File: src/rtl/cache_arbiter_if.sv
// Bundle of the I-cache, D-cache and memory-side line signals around cache_arbiter.
// The slave view belongs to the arbiter; the master view belongs to the caches/memory.
interface cache_arbiter_if #(
    parameter int ADDR_W = 16,
    parameter int LINE_W = 128
);
    logic              i_pmem_read;
    logic [ADDR_W-1:0] i_pmem_addr;
    logic [LINE_W-1:0] i_pmem_rdata;
    logic              i_pmem_resp;
    logic              d_pmem_read;
    logic              d_pmem_write;
    logic [ADDR_W-1:0] d_pmem_addr;
    logic [LINE_W-1:0] d_pmem_wdata;
    logic [LINE_W-1:0] d_pmem_rdata;
    logic              d_pmem_resp;
    logic              pmem_read;
    logic              pmem_write;
    logic [ADDR_W-1:0] pmem_addr;
    logic [LINE_W-1:0] pmem_wdata;
    logic [LINE_W-1:0] pmem_rdata;
    logic              pmem_resp;
    logic [15:0]       i_count;
    logic [15:0]       d_count;

    modport slave (
        input  i_pmem_read, i_pmem_addr, d_pmem_read, d_pmem_write, d_pmem_addr,
               d_pmem_wdata, pmem_rdata, pmem_resp,
        output i_pmem_rdata, i_pmem_resp, d_pmem_rdata, d_pmem_resp,
               pmem_read, pmem_write, pmem_addr, pmem_wdata, i_count, d_count
    );

    modport master (
        output i_pmem_read, i_pmem_addr, d_pmem_read, d_pmem_write, d_pmem_addr,
               d_pmem_wdata, pmem_rdata, pmem_resp,
        input  i_pmem_rdata, i_pmem_resp, d_pmem_rdata, d_pmem_resp,
               pmem_read, pmem_write, pmem_addr, pmem_wdata, i_count, d_count
    );
endinterface

File: src/rtl/cache_arbiter.sv
// Serializes I-cache fills and D-cache fills/write-backs onto one memory line port,
// alternating priority on contention, with saturating per-side completion counters.
module cache_arbiter #(
    parameter int ADDR_W = 16,
    parameter int LINE_W = 128,
    parameter int OFF_W  = 4
) (
    input  logic            clk,
    input  logic            rst_n,
    cache_arbiter_if.slave  bus
);
    typedef enum logic [1:0] {IDLE = 2'd0, SERVE_I = 2'd1, SERVE_D = 2'd2} state_t;

    state_t      r_state, w_next;
    logic        r_last_grant;
    logic [15:0] r_i_count, r_d_count;

    logic w_i_req, w_d_req, w_i_done, w_d_done;
    logic w_unused;

    assign w_i_req  = bus.i_pmem_read;
    assign w_d_req  = bus.d_pmem_read | bus.d_pmem_write;
    assign w_i_done = (r_state == SERVE_I) & bus.pmem_resp;
    assign w_d_done = (r_state == SERVE_D) & bus.pmem_resp;
    assign w_unused = ^{bus.i_pmem_addr[OFF_W-1:0], bus.d_pmem_addr[OFF_W-1:0]};

    always_ff @(posedge clk or negedge rst_n) begin
        if (!rst_n) begin
            r_state      <= IDLE;
            r_last_grant <= 1'b1;
            r_i_count    <= '0;
            r_d_count    <= '0;
        end else begin
            r_state <= w_next;
            if (w_i_done) begin
                r_last_grant <= 1'b0;
                if (r_i_count != 16'hFFFF) r_i_count <= r_i_count + 16'd1;
            end
            if (w_d_done) begin
                r_last_grant <= 1'b1;
                if (r_d_count != 16'hFFFF) r_d_count <= r_d_count + 16'd1;
            end
        end
    end

    // A tie goes to whichever side was not served last.
    always_comb begin
        w_next = r_state;
        case (r_state)
            IDLE: begin
                if (w_i_req && w_d_req) w_next = r_last_grant ? SERVE_I : SERVE_D;
                else if (w_i_req)       w_next = SERVE_I;
                else if (w_d_req)       w_next = SERVE_D;
            end
            SERVE_I: if (bus.pmem_resp) w_next = IDLE;
            SERVE_D: if (bus.pmem_resp) w_next = IDLE;
            default: w_next = IDLE;
        endcase
    end

    always_comb begin
        bus.pmem_read  = 1'b0;
        bus.pmem_write = 1'b0;
        bus.pmem_addr  = '0;
        bus.pmem_wdata = '0;
        case (r_state)
            SERVE_I: begin
                bus.pmem_read = 1'b1;
                bus.pmem_addr = {bus.i_pmem_addr[ADDR_W-1:OFF_W], {OFF_W{1'b0}}};
            end
            SERVE_D: begin
                // Write wins if a malformed request asserts both.
                bus.pmem_read  = bus.d_pmem_read & ~bus.d_pmem_write;
                bus.pmem_write = bus.d_pmem_write;
                bus.pmem_addr  = {bus.d_pmem_addr[ADDR_W-1:OFF_W], {OFF_W{1'b0}}};
                bus.pmem_wdata = bus.d_pmem_wdata;
            end
            default: ;
        endcase
    end

    assign bus.i_pmem_resp  = w_i_done;
    assign bus.d_pmem_resp  = w_d_done;
    assign bus.i_pmem_rdata = bus.pmem_rdata;
    assign bus.d_pmem_rdata = bus.pmem_rdata;
    assign bus.i_count      = r_i_count;
    assign bus.d_count      = r_d_count;
endmodule

File: src/flat_wrapper.sv
// flat-port wrapper written by rule: the top's interface ports become plain ports
module cache_arbiter_flat 
#(
    parameter int ADDR_W = 16,
    parameter int LINE_W = 128,
    parameter int OFF_W  = 4
)
  (clk, rst_n, bus_i_pmem_read, bus_i_pmem_addr, bus_d_pmem_read, bus_d_pmem_write, bus_d_pmem_addr, bus_d_pmem_wdata, bus_pmem_rdata, bus_pmem_resp, bus_i_pmem_rdata, bus_i_pmem_resp, bus_d_pmem_rdata, bus_d_pmem_resp, bus_pmem_read, bus_pmem_write, bus_pmem_addr, bus_pmem_wdata, bus_i_count, bus_d_count);
  cache_arbiter_if #(.ADDR_W(ADDR_W), .LINE_W(LINE_W)) bus_i ();
  input  logic clk;
  input  logic rst_n;
  input wire logic [$bits(bus_i.i_pmem_read)-1:0] bus_i_pmem_read;
  input wire logic [$bits(bus_i.i_pmem_addr)-1:0] bus_i_pmem_addr;
  input wire logic [$bits(bus_i.d_pmem_read)-1:0] bus_d_pmem_read;
  input wire logic [$bits(bus_i.d_pmem_write)-1:0] bus_d_pmem_write;
  input wire logic [$bits(bus_i.d_pmem_addr)-1:0] bus_d_pmem_addr;
  input wire logic [$bits(bus_i.d_pmem_wdata)-1:0] bus_d_pmem_wdata;
  input wire logic [$bits(bus_i.pmem_rdata)-1:0] bus_pmem_rdata;
  input wire logic [$bits(bus_i.pmem_resp)-1:0] bus_pmem_resp;
  output wire logic [$bits(bus_i.i_pmem_rdata)-1:0] bus_i_pmem_rdata;
  output wire logic [$bits(bus_i.i_pmem_resp)-1:0] bus_i_pmem_resp;
  output wire logic [$bits(bus_i.d_pmem_rdata)-1:0] bus_d_pmem_rdata;
  output wire logic [$bits(bus_i.d_pmem_resp)-1:0] bus_d_pmem_resp;
  output wire logic [$bits(bus_i.pmem_read)-1:0] bus_pmem_read;
  output wire logic [$bits(bus_i.pmem_write)-1:0] bus_pmem_write;
  output wire logic [$bits(bus_i.pmem_addr)-1:0] bus_pmem_addr;
  output wire logic [$bits(bus_i.pmem_wdata)-1:0] bus_pmem_wdata;
  output wire logic [$bits(bus_i.i_count)-1:0] bus_i_count;
  output wire logic [$bits(bus_i.d_count)-1:0] bus_d_count;
  assign bus_i.i_pmem_read = bus_i_pmem_read;
  assign bus_i.i_pmem_addr = bus_i_pmem_addr;
  assign bus_i.d_pmem_read = bus_d_pmem_read;
  assign bus_i.d_pmem_write = bus_d_pmem_write;
  assign bus_i.d_pmem_addr = bus_d_pmem_addr;
  assign bus_i.d_pmem_wdata = bus_d_pmem_wdata;
  assign bus_i.pmem_rdata = bus_pmem_rdata;
  assign bus_i.pmem_resp = bus_pmem_resp;
  assign bus_i_pmem_rdata = bus_i.i_pmem_rdata;
  assign bus_i_pmem_resp = bus_i.i_pmem_resp;
  assign bus_d_pmem_rdata = bus_i.d_pmem_rdata;
  assign bus_d_pmem_resp = bus_i.d_pmem_resp;
  assign bus_pmem_read = bus_i.pmem_read;
  assign bus_pmem_write = bus_i.pmem_write;
  assign bus_pmem_addr = bus_i.pmem_addr;
  assign bus_pmem_wdata = bus_i.pmem_wdata;
  assign bus_i_count = bus_i.i_count;
  assign bus_d_count = bus_i.d_count;
  cache_arbiter #(.ADDR_W(ADDR_W), .LINE_W(LINE_W), .OFF_W(OFF_W)) u_core (.clk(clk), .rst_n(rst_n), .bus(bus_i));
endmodule
File: config.mk
export PLATFORM = ihp-sg13g2
export DESIGN_NAME = cache_arbiter_flat
export DESIGN_NICKNAME = d
export VERILOG_FILES = /design/src/rtl/cache_arbiter_if.sv /design/src/rtl/cache_arbiter.sv /design/src/flat_wrapper.sv
export SDC_FILE = /design/constraint.sdc
export NUM_CORES = 1
export LEC_CHECK = 0
export ABC_CLOCK_PERIOD_IN_PS = 2050
export BUFFER_PORTS_ARGS = -buffer_cell sg13g2_buf_2
export CAP_MARGIN = 0
export CORE_AREA = 20 20 228 231
export DETAILED_ROUTE_END_ITERATION = 10
export DIE_AREA = 0 0 248 251
export GPL_ROUTABILITY_DRIVEN = 0
export GPL_TIMING_DRIVEN = 0
export PLACE_DENSITY = 0.52
export SKIP_LAST_GASP = 1
export SLEW_MARGIN = 40
export SYNTH_ARGS = -nofsm -noshare
export SYNTH_HDL_FRONTEND = slang
export SYNTH_SLANG_ARGS = --single-unit
export TNS_END_PERCENT = 100
File: constraint.sdc
create_clock -name clk -period 2.05 [get_ports clk]
set_input_delay 0.205 -clock clk [delete_from_list [all_inputs] [get_ports clk]]
set_output_delay 0.205 -clock clk [all_outputs]
set_load 0.02 [all_outputs]
# --- Word-level counts from Yosys, hierarchy flattened ---
# Cells that the tools add are included.
word_totals:
  register_bits: 35
  in_bits: 294
  output_inout_bits: 436
classes:
  addsub: 2
  eq_ne: 6
  muxes: 12
  n_bitwise: 5
  reduce_logical: 7
op_table:
  columns: ["op", "n"]
  rows:
  - ["128-bit 2-to-1 mux", 1]
  - ["16-bit by 1-bit adder with 16-bit output, second input constant", 2]
  - ["16-bit inequality test, second input constant", 2]
  - ["16-bit case mux with 2 select lines", 1]
  - ["2-bit 2-to-1 mux", 5]
  - ["2-bit AND reduction", 3]
  - ["4-bit by 2-bit inequality test with 1-bit output, second input constant", 1]
  - ["2-bit case mux with 2 select lines", 1]
  - ["1-bit AND", 3]
  - ["1-bit 2-to-1 mux", 3]
  - ["2-bit by 1-bit == test with 1-bit output, second input constant", 1]
  - ["2-bit == test, second input constant", 1]
  - ["2-bit logical NOT", 1]
  - ["2-bit by 1-bit inequality test with 1-bit output, second input constant", 1]
  - ["1-bit case mux with 2 select lines", 1]
  - ["2-bit nonzero test", 1]
  - ["2-bit OR reduction", 1]
  - ["1-bit logical AND", 1]
  - ["1-bit NOT", 1]
  - ["1-bit OR", 1]

# --- Longest topological paths before layout ---
# Gate-level depths: netlist of run 1.
logic_depth:
  word_depth: 5
  depth_mapped: 5

# --- Worst setup path after synthesis of run 1 ---
# Ideal clock, no wire load.
synth_timing:
  path_type: "register to register"
  from: "reg u_core.r_state[0]"
  to: "reg u_core.r_d_count[12], in the netlist u_core.bus.d_count[12]"
  setup_time_ns: 0.120
  arrival_ns: 1.034
  path_slack_ns: 0.896
  stages_incl_launch_ff: 6
  cell_sequence: "dfrbpq_1 nand3b_1 buf_4 nor4_2 nand4_1 mux2_1"
synth_between:
  elab_chain_cells: 3
synth_rtl:
  columns: ["item", "line", "source"]
  rows:
  - ["start, declared", "cache_arbiter.sv:14", "state_t r_state, w_next;"]
  - ["start signal, assigned", "cache_arbiter.sv:34", "r_state <= w_next;"]
  - ["2-bit == test", "cache_arbiter.sv:24", "assign w_d_done = (r_state == SERVE_D) & bus.pmem_resp;"]
  - ["1-bit AND", "cache_arbiter.sv:24", null]
  - ["2-bit AND reduction (no line)", null, null]
  - ["end signal, assigned", "cache_arbiter.sv:41", "if (r_d_count != 16'hFFFF) r_d_count <= r_d_count + 16'd1;"]
  - ["end, declared", "cache_arbiter.sv:16", "logic [15:0] r_i_count, r_d_count;"]
# No other way between the ends.
# A chain may end at the register's enable or synchronous reset.

# --- Worst setup path in the final report of run 1 ---
layout_timing:
  from: "reg u_core.r_state[1]"
  to: "out bus_pmem_wdata[123]"
layout_between:
  elab_chain_cells: 2
layout_rtl:
  columns: ["item", "line", "source"]
  rows:
  - ["2-bit == test", "cache_arbiter.sv:66", "case (r_state)"]
  - ["128-bit 2-to-1 mux", "cache_arbiter.sv:66", null]
  - ["end, declared", "flat_wrapper.sv:27", "output wire logic [$bits(bus_i.pmem_wdata)-1:0] bus_pmem_wdata;"]
# No other way between the ends.

==> results of run 1 <==
[kinds of logic after synthesis]
kind of cell    synth area share
compound gates            0.0584
simple gates               0.299
other cells              0.00111
buf+inv                    0.334
mux                       0.0223
xor+xnor                  0.0223
flops                      0.263
[critical path, cell delays in order (launching register included)]
cell	delay [ns]
dfrbpq_1	0.23
nor2b_1	0.12
buf_1	0.20
buf_1	0.17
buf_2	0.18
buf_1	0.12
buf_1	0.15
and2_1	0.14
buf_2	0.11
[sequential cells by signal, summed over array words and instances (netlist names)]
register / flops
u_core.r_state: 2
u_core.bus.d_count: 16
u_core.bus.i_count: 16
u_core.r_last_grant: 1
[path summary, 6_finish.rpt]
| check | end | slack [ns] | cells past startpoint |
|---|---|---|---|
| min in group asynchronous | u_core.bus.i_count[15] | 0.38 | 2 |
| worst max register to register | u_core.bus.d_count[12] | 0.58 | 7 |
| worst max-delay path | bus_pmem_wdata[123] | 0.25 | 8 |
| worst min register to register | u_core.bus.d_count[9] | 0.31 | 1 |
| worst min-delay path | u_core.r_state[0] | 0.23 | 3 |
| max in group asynchronous | u_core.bus.d_count[14] | 1.16 | 4 |
[cell type report]
| type | instances | area, sq um |
|---|---|---|
| plain buffers | 280 | 2040 |
| clock buffers | 9 | 212 |
| clock inverters | 5 | 27.2 |
| fillers | 3077 | 30900 |
| inverters | 25 | 136 |
| multi-input cells | 267 | 2620 |
| flip-flops and latches | 35 | 1710 |
| tie cells | 4 | 29.0 |
| repair buffers | 613 | 5520 |
[per-layer routing]
metal,global-route usage,part of all wire,vias to the layer above
Metal1,-,-,2927
Metal2,0.203,0.52,2748
Metal3,0.144,0.46,128
Metal4,0.00221,0.019,10
Metal5,0.00122,0.0043,-
[placed cells by master, fill, tap and decap left out, drive strengths merged]
cell type | synthesis | routed
nor2b | 6 | 6
nand4 | 11 | 11
tielo | 1 | 4
xor2 | 3 | 3
xnor2 | 7 | 7
dfrbpq | 35 | 35
mux2 | 8 | 8
a22oi | 12 | 12
buf | 280 | 902
nand3b | 3 | 3
and4 | 1 | 1
o21ai | 6 | 6
or3 | 2 | 2
nor2 | 11 | 11
nor4 | 4 | 4
or4 | 1 | 1
inv | 25 | 30
and2 | 133 | 133
a21oi | 16 | 16
or2 | 1 | 1
nand2b | 3 | 3
and3 | 2 | 2
nor3 | 10 | 10
nand2 | 16 | 16
a21o | 4 | 4
nand3 | 7 | 7
[metrics by stage]
step                instance area, sq um  setup slack, ns  hold slack [ns]
floorplan                           6540            0.896            0.280
CTS                                12300           0.0627            0.222
finish                             12300            0.252            0.234
detailed placement                 12100            0.260            0.302
global route                       12300           0.0156            0.221
global placement                   11900            0.391            0.298
[report_power, final]
| part | switching, mW | total (mW) | internal (mW) |
|---|---|---|---|
| Sequential | 0.108 | 1.20 | 1.09 |
| Clock | 0.198 | 0.529 | 0.329 |
| Combinational | 1.79 | 3.00 | 1.22 |
| Total | 2.09 | 4.73 | 2.63 |
==> reports/metrics.csv, run 1 <==
metric,value,unit
status,"complete, no violations",
Post-synth top cells,"buf_1 (279), and2_1 (133), dfrbpq_1 (35), inv_1 (25)",
CTS tree,built,
worst skew pair latency,0.17,ns
maximum clock frequency,0.556,GHz
leading area contributor after synthesis,buf_1,
CTS sink cnt,35,
Final Setup Violations,0,
htree depth,3,
"Hold Vio Cnt, Final",0,
sequential element share of the synthesized area,0.263,
CP Class,register to primary output,
max cap viols,0,
max-fanout violation count,0,
Syn Inst Count,608,
wire length on Metal3,20300,um
core area,43200,sq um
"flops & latches, synth",35,
Most used DFF post-synth,dfrbpq_1,
cts hold-fix bufs,0,
synthesis-to-layout area growth,88.7,%
critical path startpoint,u_core.r_state[1],
vias,5813,
Post-CTS Resized,0,
Slew HR,0.851,
post-synth cell types,28,
largest net degree at the start of global routing,9,
grt ovf,0,
most frequent cell after synthesis,buf_1,
period utilization,0.877,
TAP cells,0,
initial antenna violation count,0,
die area,62200,sq um
Starting Density,0.151,
clk slew on worst S/H paths,0.03,ns
Power Density,384,nW/um^2
utilization after layout,0.285,
placed insts,1224,
hold crit path type,input pin to register,
RSZ-0062 raised after global routing,false,
TritonRoute pass-1 iters,4,
first-pass GRT wire length,56500,um
DR WL/cell,36.0,um
Die H,251,um
peak supply drop,0.00990,V
leakage power,2000,nW
vias in the first global route,5624,
syn avg cell area,10.7,sq um
layout cell share with drive strength beyond 1,0.486,
"Cell Area, Synth",6520,sq um
Inserted Diodes,0,
Syn. warnings,1,
Die Wd,248,um
Final Power,4.73,mW
CP startpoint kind,register,
final number of max-transition violations,0,
fin crit period,1.80,ns
final-stage net count,1529,
Synth area leaders,"buf_1 (31%), dfrbpq_1 (26%), and2_1 (19%), a21oi_1 (2.2%), mux2_1 (2.2%)",
largest fanout on the critical path,8,
DRC errors left,0,
Setup Skew,0.00294,ns
critical path required time,1.85,ns
routed length on Metal4,853,um
Routed Metal2 length,23200,um
Top Ports,730,
Total GRT Usage,0.0860,
vias per cell,4.70,
Worst R2R Start,u_core.r_state[1],
Routed Antenna Nets,0,
Num CTS Buffers,9,
PortBufs,589,
Worst EP arrival,1.59,ns
CP Capture Type,primary output,
CTS Buffer Depth,2,
share of the synthesized area in the top cell type,0.311,
min-delay src,bus_i_pmem_read,
final wirelength,44600,um
hpwl dp,41600,um
actual slew at the worst max-slew pin,0.373,ns
fin cells,1238,
Fin Setup TNS,0,ns
setup bufs post-CTS,0,
row count,55,
root buf cell,buf_8,
Iter 0 DRT Violations,217,
No activity file was read; power rests on OpenSTA's default activity.
==> run 2: changes to the inputs <==
--- a/constraint.sdc
+++ b/constraint.sdc
@@ -3,2 +3,2 @@
 set_output_delay 0.205 -clock clk [all_outputs]
-set_load 0.02 [all_outputs]
+set_load 0.05 [all_outputs]
==> reports/metrics.csv, run 2 (synthesis gave the netlist of run 1 again) <==
metric,value,unit,change
setup bufs post-CTS,0,,unchanged
Switch Pwr,3.38,mW,was 2.09 mW
Filler Cell Count,3076,,was 3077
first-pass GRT wire length,56500,um,unchanged
final-stage net count,1529,,unchanged
placed insts,1224,,unchanged
DRC errors left,0,,unchanged
fin cells,1238,,unchanged
CTS Buffer Depth,2,,unchanged
CP Class,register to primary output,,unchanged
TAP cells,0,,unchanged
RSZ-0062 raised after global routing,false,,unchanged
peak supply drop,0.0153,V,was 0.00990 V
Total GRT Usage,0.0860,,unchanged
CP Capture Type,primary output,,unchanged
maximum clock frequency,0.565,GHz,was 0.556 GHz
most frequent cells in the layout,"buf_2 (591), buf_1 (301), and2_1 (133), dfrbpq_1 (35), inv_1 (30)",,"was buf_2 (590), buf_1 (302), and2_1 (133), dfrbpq_1 (35), inv_1 (30)"
Crit-path slowest cell,dfrbpq_1,,unchanged
wire length on Metal3,20300,um,unchanged
Final Setup Violations,0,,unchanged
vias per cell,4.70,,unchanged
R2R depth,7,,unchanged
vias,5813,,unchanged
Final Power,6.05,mW,was 4.73 mW
fin area,12300,sq um,about the same
leakage power,2000,nW,about the same
DR WL/cell,36.0,um,about the same
reg2reg end,u_core.bus.d_count[12],,unchanged
worst skew pair latency,0.17,ns,about the same
CTS sink cnt,35,,unchanged
CTS tree,built,,unchanged
Slew HR,0.851,,unchanged
synthesis-to-layout area growth,88.7,%,about the same
Pint,2.66,mW,was 2.63 mW
Num CTS Buffers,9,,unchanged
hold crit path type,input pin to register,,unchanged
"commonest non-fill, non-tap cell in the layout",buf_2,,unchanged
die area,62200,sq um,unchanged
CP peak stage delay,0.23,ns,about the same
Top Ports,730,,unchanged
Iter 0 DRT Violations,217,,unchanged
largest fanout on the critical path,8,,unchanged
worst path cell trace,"nor2b_1, buf_2, buf_1, buf_2, buf_1, buf_1, and2_1, buf_2",,"was nor2b_1, buf_1, buf_1, buf_2, buf_1, buf_1, and2_1, buf_2"
critical path required time,1.85,ns,about the same
Clock power frac,0.087,,was 0.112
Gate power share,0.715,,was 0.635
worst hold slack,0.234,ns,unchanged
min-delay src,bus_i_pmem_read,,unchanged
hold worst-path end,u_core.r_state[0],,unchanged
final number of max-transition violations,0,,unchanged
CP startpoint kind,register,,unchanged
grt ovf,0,,unchanged
max cap viols,0,,unchanged
"delay-heaviest family, CP",buffers and inverters,,unchanged
Post-DP Area,12100,sq um,unchanged
Die Wd,248,um,unchanged
vias in the first global route,5624,,unchanged
layout cell share with drive strength beyond 1,0.487,,was 0.486
routed length on Metal4,853,um,unchanged
Worst EP arrival,1.56,ns,was 1.59 ns
clk slew on worst S/H paths,0.03,ns,about the same
Setup Skew,0.00294,ns,unchanged
max-fanout violation count,0,,unchanged
Power Density,491,nW/um^2,was 384 nW/um^2
Starting Density,0.151,,unchanged
Die H,251,um,unchanged
Fin Setup TNS,0,ns,unchanged
Inserted Diodes,0,,unchanged
period utilization,0.863,,was 0.877
sw frac,0.559,,was 0.442
Place WS,0.215,ns,was 0.260 ns
Worst R2R Start,u_core.r_state[1],,unchanged
TritonRoute pass-1 iters,4,,unchanged
root buf cell,buf_8,,unchanged
share of power burned in registers,0.198,,was 0.253
PortBufs,589,,unchanged
hpwl dp,41600,um,unchanged
fin crit period,1.77,ns,was 1.80 ns
core area,43200,sq um,unchanged
utilization after layout,0.285,,about the same
flop2flop setup slack,0.58,ns,about the same
final wirelength,44600,um,about the same
setup ws final,0.281,ns,was 0.252 ns
"Hold Vio Cnt, Final",0,,unchanged
Routed Antenna Nets,0,,unchanged
largest net degree at the start of global routing,9,,unchanged
status,"complete, no violations",,unchanged
Routed Metal2 length,23200,um,about the same
htree depth,3,,unchanged
Worst Path Buf+Inv,6,,unchanged
initial antenna violation count,0,,unchanged
row count,55,,unchanged
actual slew at the worst max-slew pin,0.373,ns,about the same
Hold Path Stages,3,,unchanged
-- run 2: cell types whose count changed in the layout (fill, tap and decap cells not counted) --
| cell | change |
|---|---|
| buf_2 | +1 |
| buf_1 | -1 |
-- run 2: worst max-delay path by stage --
stage,slack (ns),startpoint,end,cells past startpoint
after floorplan,0.79,u_core.bus.d_count[0],u_core.bus.d_count[12],4
after global placement,0.35,u_core.r_state[1],bus_pmem_wdata[59],6
after detailed placement,0.21,u_core.r_state[1],bus_pmem_wdata[103],8
after CTS,0.02,u_core.r_state[1],bus_pmem_wdata[103],8
after global routing,0.08,u_core.r_state[1],bus_pmem_wdata[103],8
final,0.28,u_core.r_state[1],bus_pmem_wdata[123],8
-- run 2: metal layers --
layer	vias up	track usage	part of all wire
Metal1	2927	-	-
Metal2	2748	0.203	0.52
Metal3	128	0.144	0.46
Metal4	10	0.00221	0.019
Metal5	-	0.00122	0.0043
-- run 2: layout make-up --
class	instances	area, sq um	area share
tie	4	29.0	0.00236
inverter	25	136	0.0111
clock inverter	5	27.2	0.00221
buffer	280	2040	0.166
timing repair buffer	613	5520	0.449
sequential	35	1710	0.139
clock buffer	9	212	0.0173
multi-input combinational	267	2620	0.213
-- run 2: timing repair --
item	4_1_cts	5_1_grt
endpoints found under the hold margin	0	0
hold buffers	0	0
endpoints found under the setup margin	0	64
resized for setup	0	2
-- run 2: worst reg2reg max path: stages, from the launching register on --
cell and delay [ns]:
dfrbpq_1 0.23, nand3b_1 0.11, buf_4 0.09, buf_1 0.16
nor4_2 0.23, buf_1 0.21, nand4_1 0.16, mux2_1 0.16
-- run 2: power by group through the flow --
stage | sequential [mW] | clock [mW] | combinational (mW)
6_report | 1.20 | 0.529 | 4.32
5_1_grt | 1.22 | 0.566 | 4.55
4_1_cts | 1.20 | 0.543 | 4.35
3_5_place_dp | 1.20 | 0 | 4.34
3_3_place_gp | 1.20 | 0 | 4.27
2_1_floorplan | 1.33 | 0 | 2.72
==> run 3: changes to the inputs <==
ABC_CLOCK_PERIOD_IN_PS = 1500   (was 2050)
CORE_AREA = 20 20 230 233   (was 20 20 228 231)
DIE_AREA = 0 0 250 253   (was 0 0 248 251)
PLACE_DENSITY = 0.53   (was 0.52)
clock period = 1.5 ns   (was 2.05 ns; I/O delays follow)
==> reports/metrics.csv, run 3 (synthesis gave the netlist of run 1 again) <==
metric,value,unit,change
status,"complete, no violations",,unchanged
routed length on Metal4,936,um,was 853 um
layout cell share with drive strength beyond 1,0.502,,was 0.487
hpwl dp,42200,um,was 41600 um
Worst EP arrival,1.28,ns,was 1.56 ns
htree depth,3,,unchanged
Filler Cell Count,3140,,was 3076
first-pass GRT wire length,57600,um,was 56500 um
setup ws final,0.0718,ns,was 0.281 ns
vias in the first global route,5529,,was 5624
Top Ports,730,,unchanged
placed insts,1224,,unchanged
Routed Metal2 length,24500,um,was 23200 um
utilization after layout,0.292,,was 0.285
Total GRT Usage,0.0863,,was 0.0860
core area,43600,sq um,was 43200 sq um
worst path cell trace,"nor2b_2, buf_8, buf_4, buf_8, buf_1, buf_4, and2_1, buf_2",,"was nor2b_1, buf_2, buf_1, buf_2, buf_1, buf_1, and2_1, buf_2"
critical path startpoint,u_core.r_state[1],,unchanged
Crit-path slowest cell,dfrbpq_2,,was dfrbpq_1
row count,55,,unchanged
Die H,253,um,was 251 um
critical path required time,1.35,ns,was 1.85 ns
Place WS,-0.273,ns,was 0.215 ns
fin cells,1239,,was 1238
final-stage net count,1530,,was 1529
Setup Skew,0.00165,ns,was 0.00294 ns
CTS Buffer Depth,2,,unchanged
CP Class,register to primary output,,unchanged
vias per cell,4.75,,was 4.70
CP Capture Type,primary output,,unchanged
Final Setup Violations,0,,unchanged
most frequent cells in the layout,"buf_2 (541), buf_1 (286), and2_1 (133), buf_4 (62), dfrbpq_1 (34)",,"was buf_2 (591), buf_1 (301), and2_1 (133), dfrbpq_1 (35), inv_1 (30)"
Worst R2R Start,u_core.r_state[0],,was u_core.r_state[1]
peak supply drop,0.0110,V,was 0.0153 V
period utilization,0.952,,
min-delay src,bus_i_pmem_read,,unchanged
Power Density,684,nW/um^2,was 491 nW/um^2
fin crit period,1.43,ns,
largest net degree at the start of global routing,9,,unchanged
final wirelength,45600,um,was 44600 um
Routed Antenna Nets,0,,unchanged
maximum clock frequency,0.700,GHz,
synthesis-to-layout area growth,95.6,%,was 88.7%
Starting Density,0.149,,was 0.151
worst skew pair latency,0.17,ns,about the same
max cap viols,0,,unchanged
vias,5890,,was 5813
"Hold Vio Cnt, Final",0,,unchanged
CP startpoint kind,register,,unchanged
clk slew on worst S/H paths,0.03,ns,about the same
Inserted Diodes,0,,unchanged
largest fanout on the critical path,8,,unchanged
Num CTS Buffers,9,,unchanged
Die Wd,250,um,was 248 um
PortBufs,589,,unchanged
max-fanout violation count,0,,unchanged
root buf cell,buf_8,,unchanged
CP peak stage delay,0.22,ns,was 0.23 ns
Iter 0 DRT Violations,266,,was 217
wire length on Metal3,20000,um,was 20300 um
Worst Path Buf+Inv,6,,unchanged
TritonRoute pass-1 iters,4,,unchanged
final number of max-transition violations,0,,unchanged
DRC errors left,0,,unchanged
TAP cells,0,,unchanged
CTS tree,built,,unchanged
die area,63300,sq um,was 62200 sq um
leakage power,2000,nW,about the same
DR WL/cell,36.8,um,was 36.0 um
Final Power,8.72,mW,was 6.05 mW
initial antenna violation count,0,,unchanged
hold crit path type,input pin to register,,unchanged
Slew HR,0.857,,was 0.851
grt ovf,0,,unchanged
"delay-heaviest family, CP",buffers and inverters,,unchanged
cts hold-fix bufs,0,,unchanged
CTS sink cnt,35,,unchanged
"commonest non-fill, non-tap cell in the layout",buf_2,,unchanged
actual slew at the worst max-slew pin,0.359,ns,was 0.373 ns
-- run 3: cell types whose count changed in the layout (fill, tap and decap cells not counted) --
cell | before | now
buf_4 | 1 | 62
buf_2 | 591 | 541
buf_1 | 301 | 286
buf_8 | 9 | 14
nor2b_1 | 6 | 4
nor2b_2 | 0 | 2
dfrbpq_1 | 35 | 34
dfrbpq_2 | 0 | 1
-- run 3: repair_timing --
item | 4_1_cts | 5_1_grt
setup buffers | 0 | 1
gates resized for setup | 61 | 30
pin swaps | 0 | 1
endpoints found under the setup margin | 97 | 76
-- run 3: per-layer routing --
metal	part of all wire	global-route usage	up-vias
Metal5	0.0020	0.000495	-
Metal4	0.021	0.00353	6
Metal3	0.44	0.135	92
Metal2	0.54	0.214	2861
Metal1	-	-	2931
-- run 3: cell type report --
class                      instances  area, sq um  share of cell area
clock inverter                     5         27.2             0.00213
sequential                        35         1720               0.135
timing repair buffer             614         5930               0.465
multi-input combinational        267         2630               0.206
clock buffer                       9          212              0.0166
tie                                4         29.0             0.00228
buffer                           280         2070               0.162
inverter                          25          136              0.0107
-- run 3: worst reg2reg max path, stage delays in order (launching register included) --
cell	delay, ns
dfrbpq_1	0.23
nand3b_1	0.13
buf_4	0.09
buf_1	0.15
nor4_2	0.17
buf_2	0.17
nand4_1	0.15
mux2_1	0.16
-- run 3: report_power, final --
part	total (mW)	internal (mW)	switching [mW]
combinational	6.36	2.07	4.29
sequential	1.63	1.49	0.146
clock	0.726	0.450	0.275
-- run 3: per-stage QoR --
| stage | TNS (ns) | hold slack, ns | cell area (sq um) |
|---|---|---|---|
| floorplan | 0 | 0.247 | 6540 |
| global route | -0.0822 | 0.177 | 12800 |
| CTS | 0 | 0.170 | 12600 |
| finish | 0 | 0.179 | 12800 |
| detailed placement | -14.98 | 0.304 | 12100 |
| global placement | -6.48 | 0.300 | 11900 |
-- run 3: worst paths after layout --
path | endpoint | slack (ns) | depth (start not counted)
setup / recovery | bus_pmem_wdata[114] | 0.07 | 8
hold / removal | u_core.r_state[0] | 0.18 | 3
min in group asynchronous | u_core.bus.d_count[9] | 0.30 | 2
setup reg to reg | u_core.bus.d_count[12] | 0.14 | 7
max in group asynchronous | u_core.bus.i_count[2] | 0.73 | 3
hold reg to reg | u_core.r_state[0] | 0.29 | 1
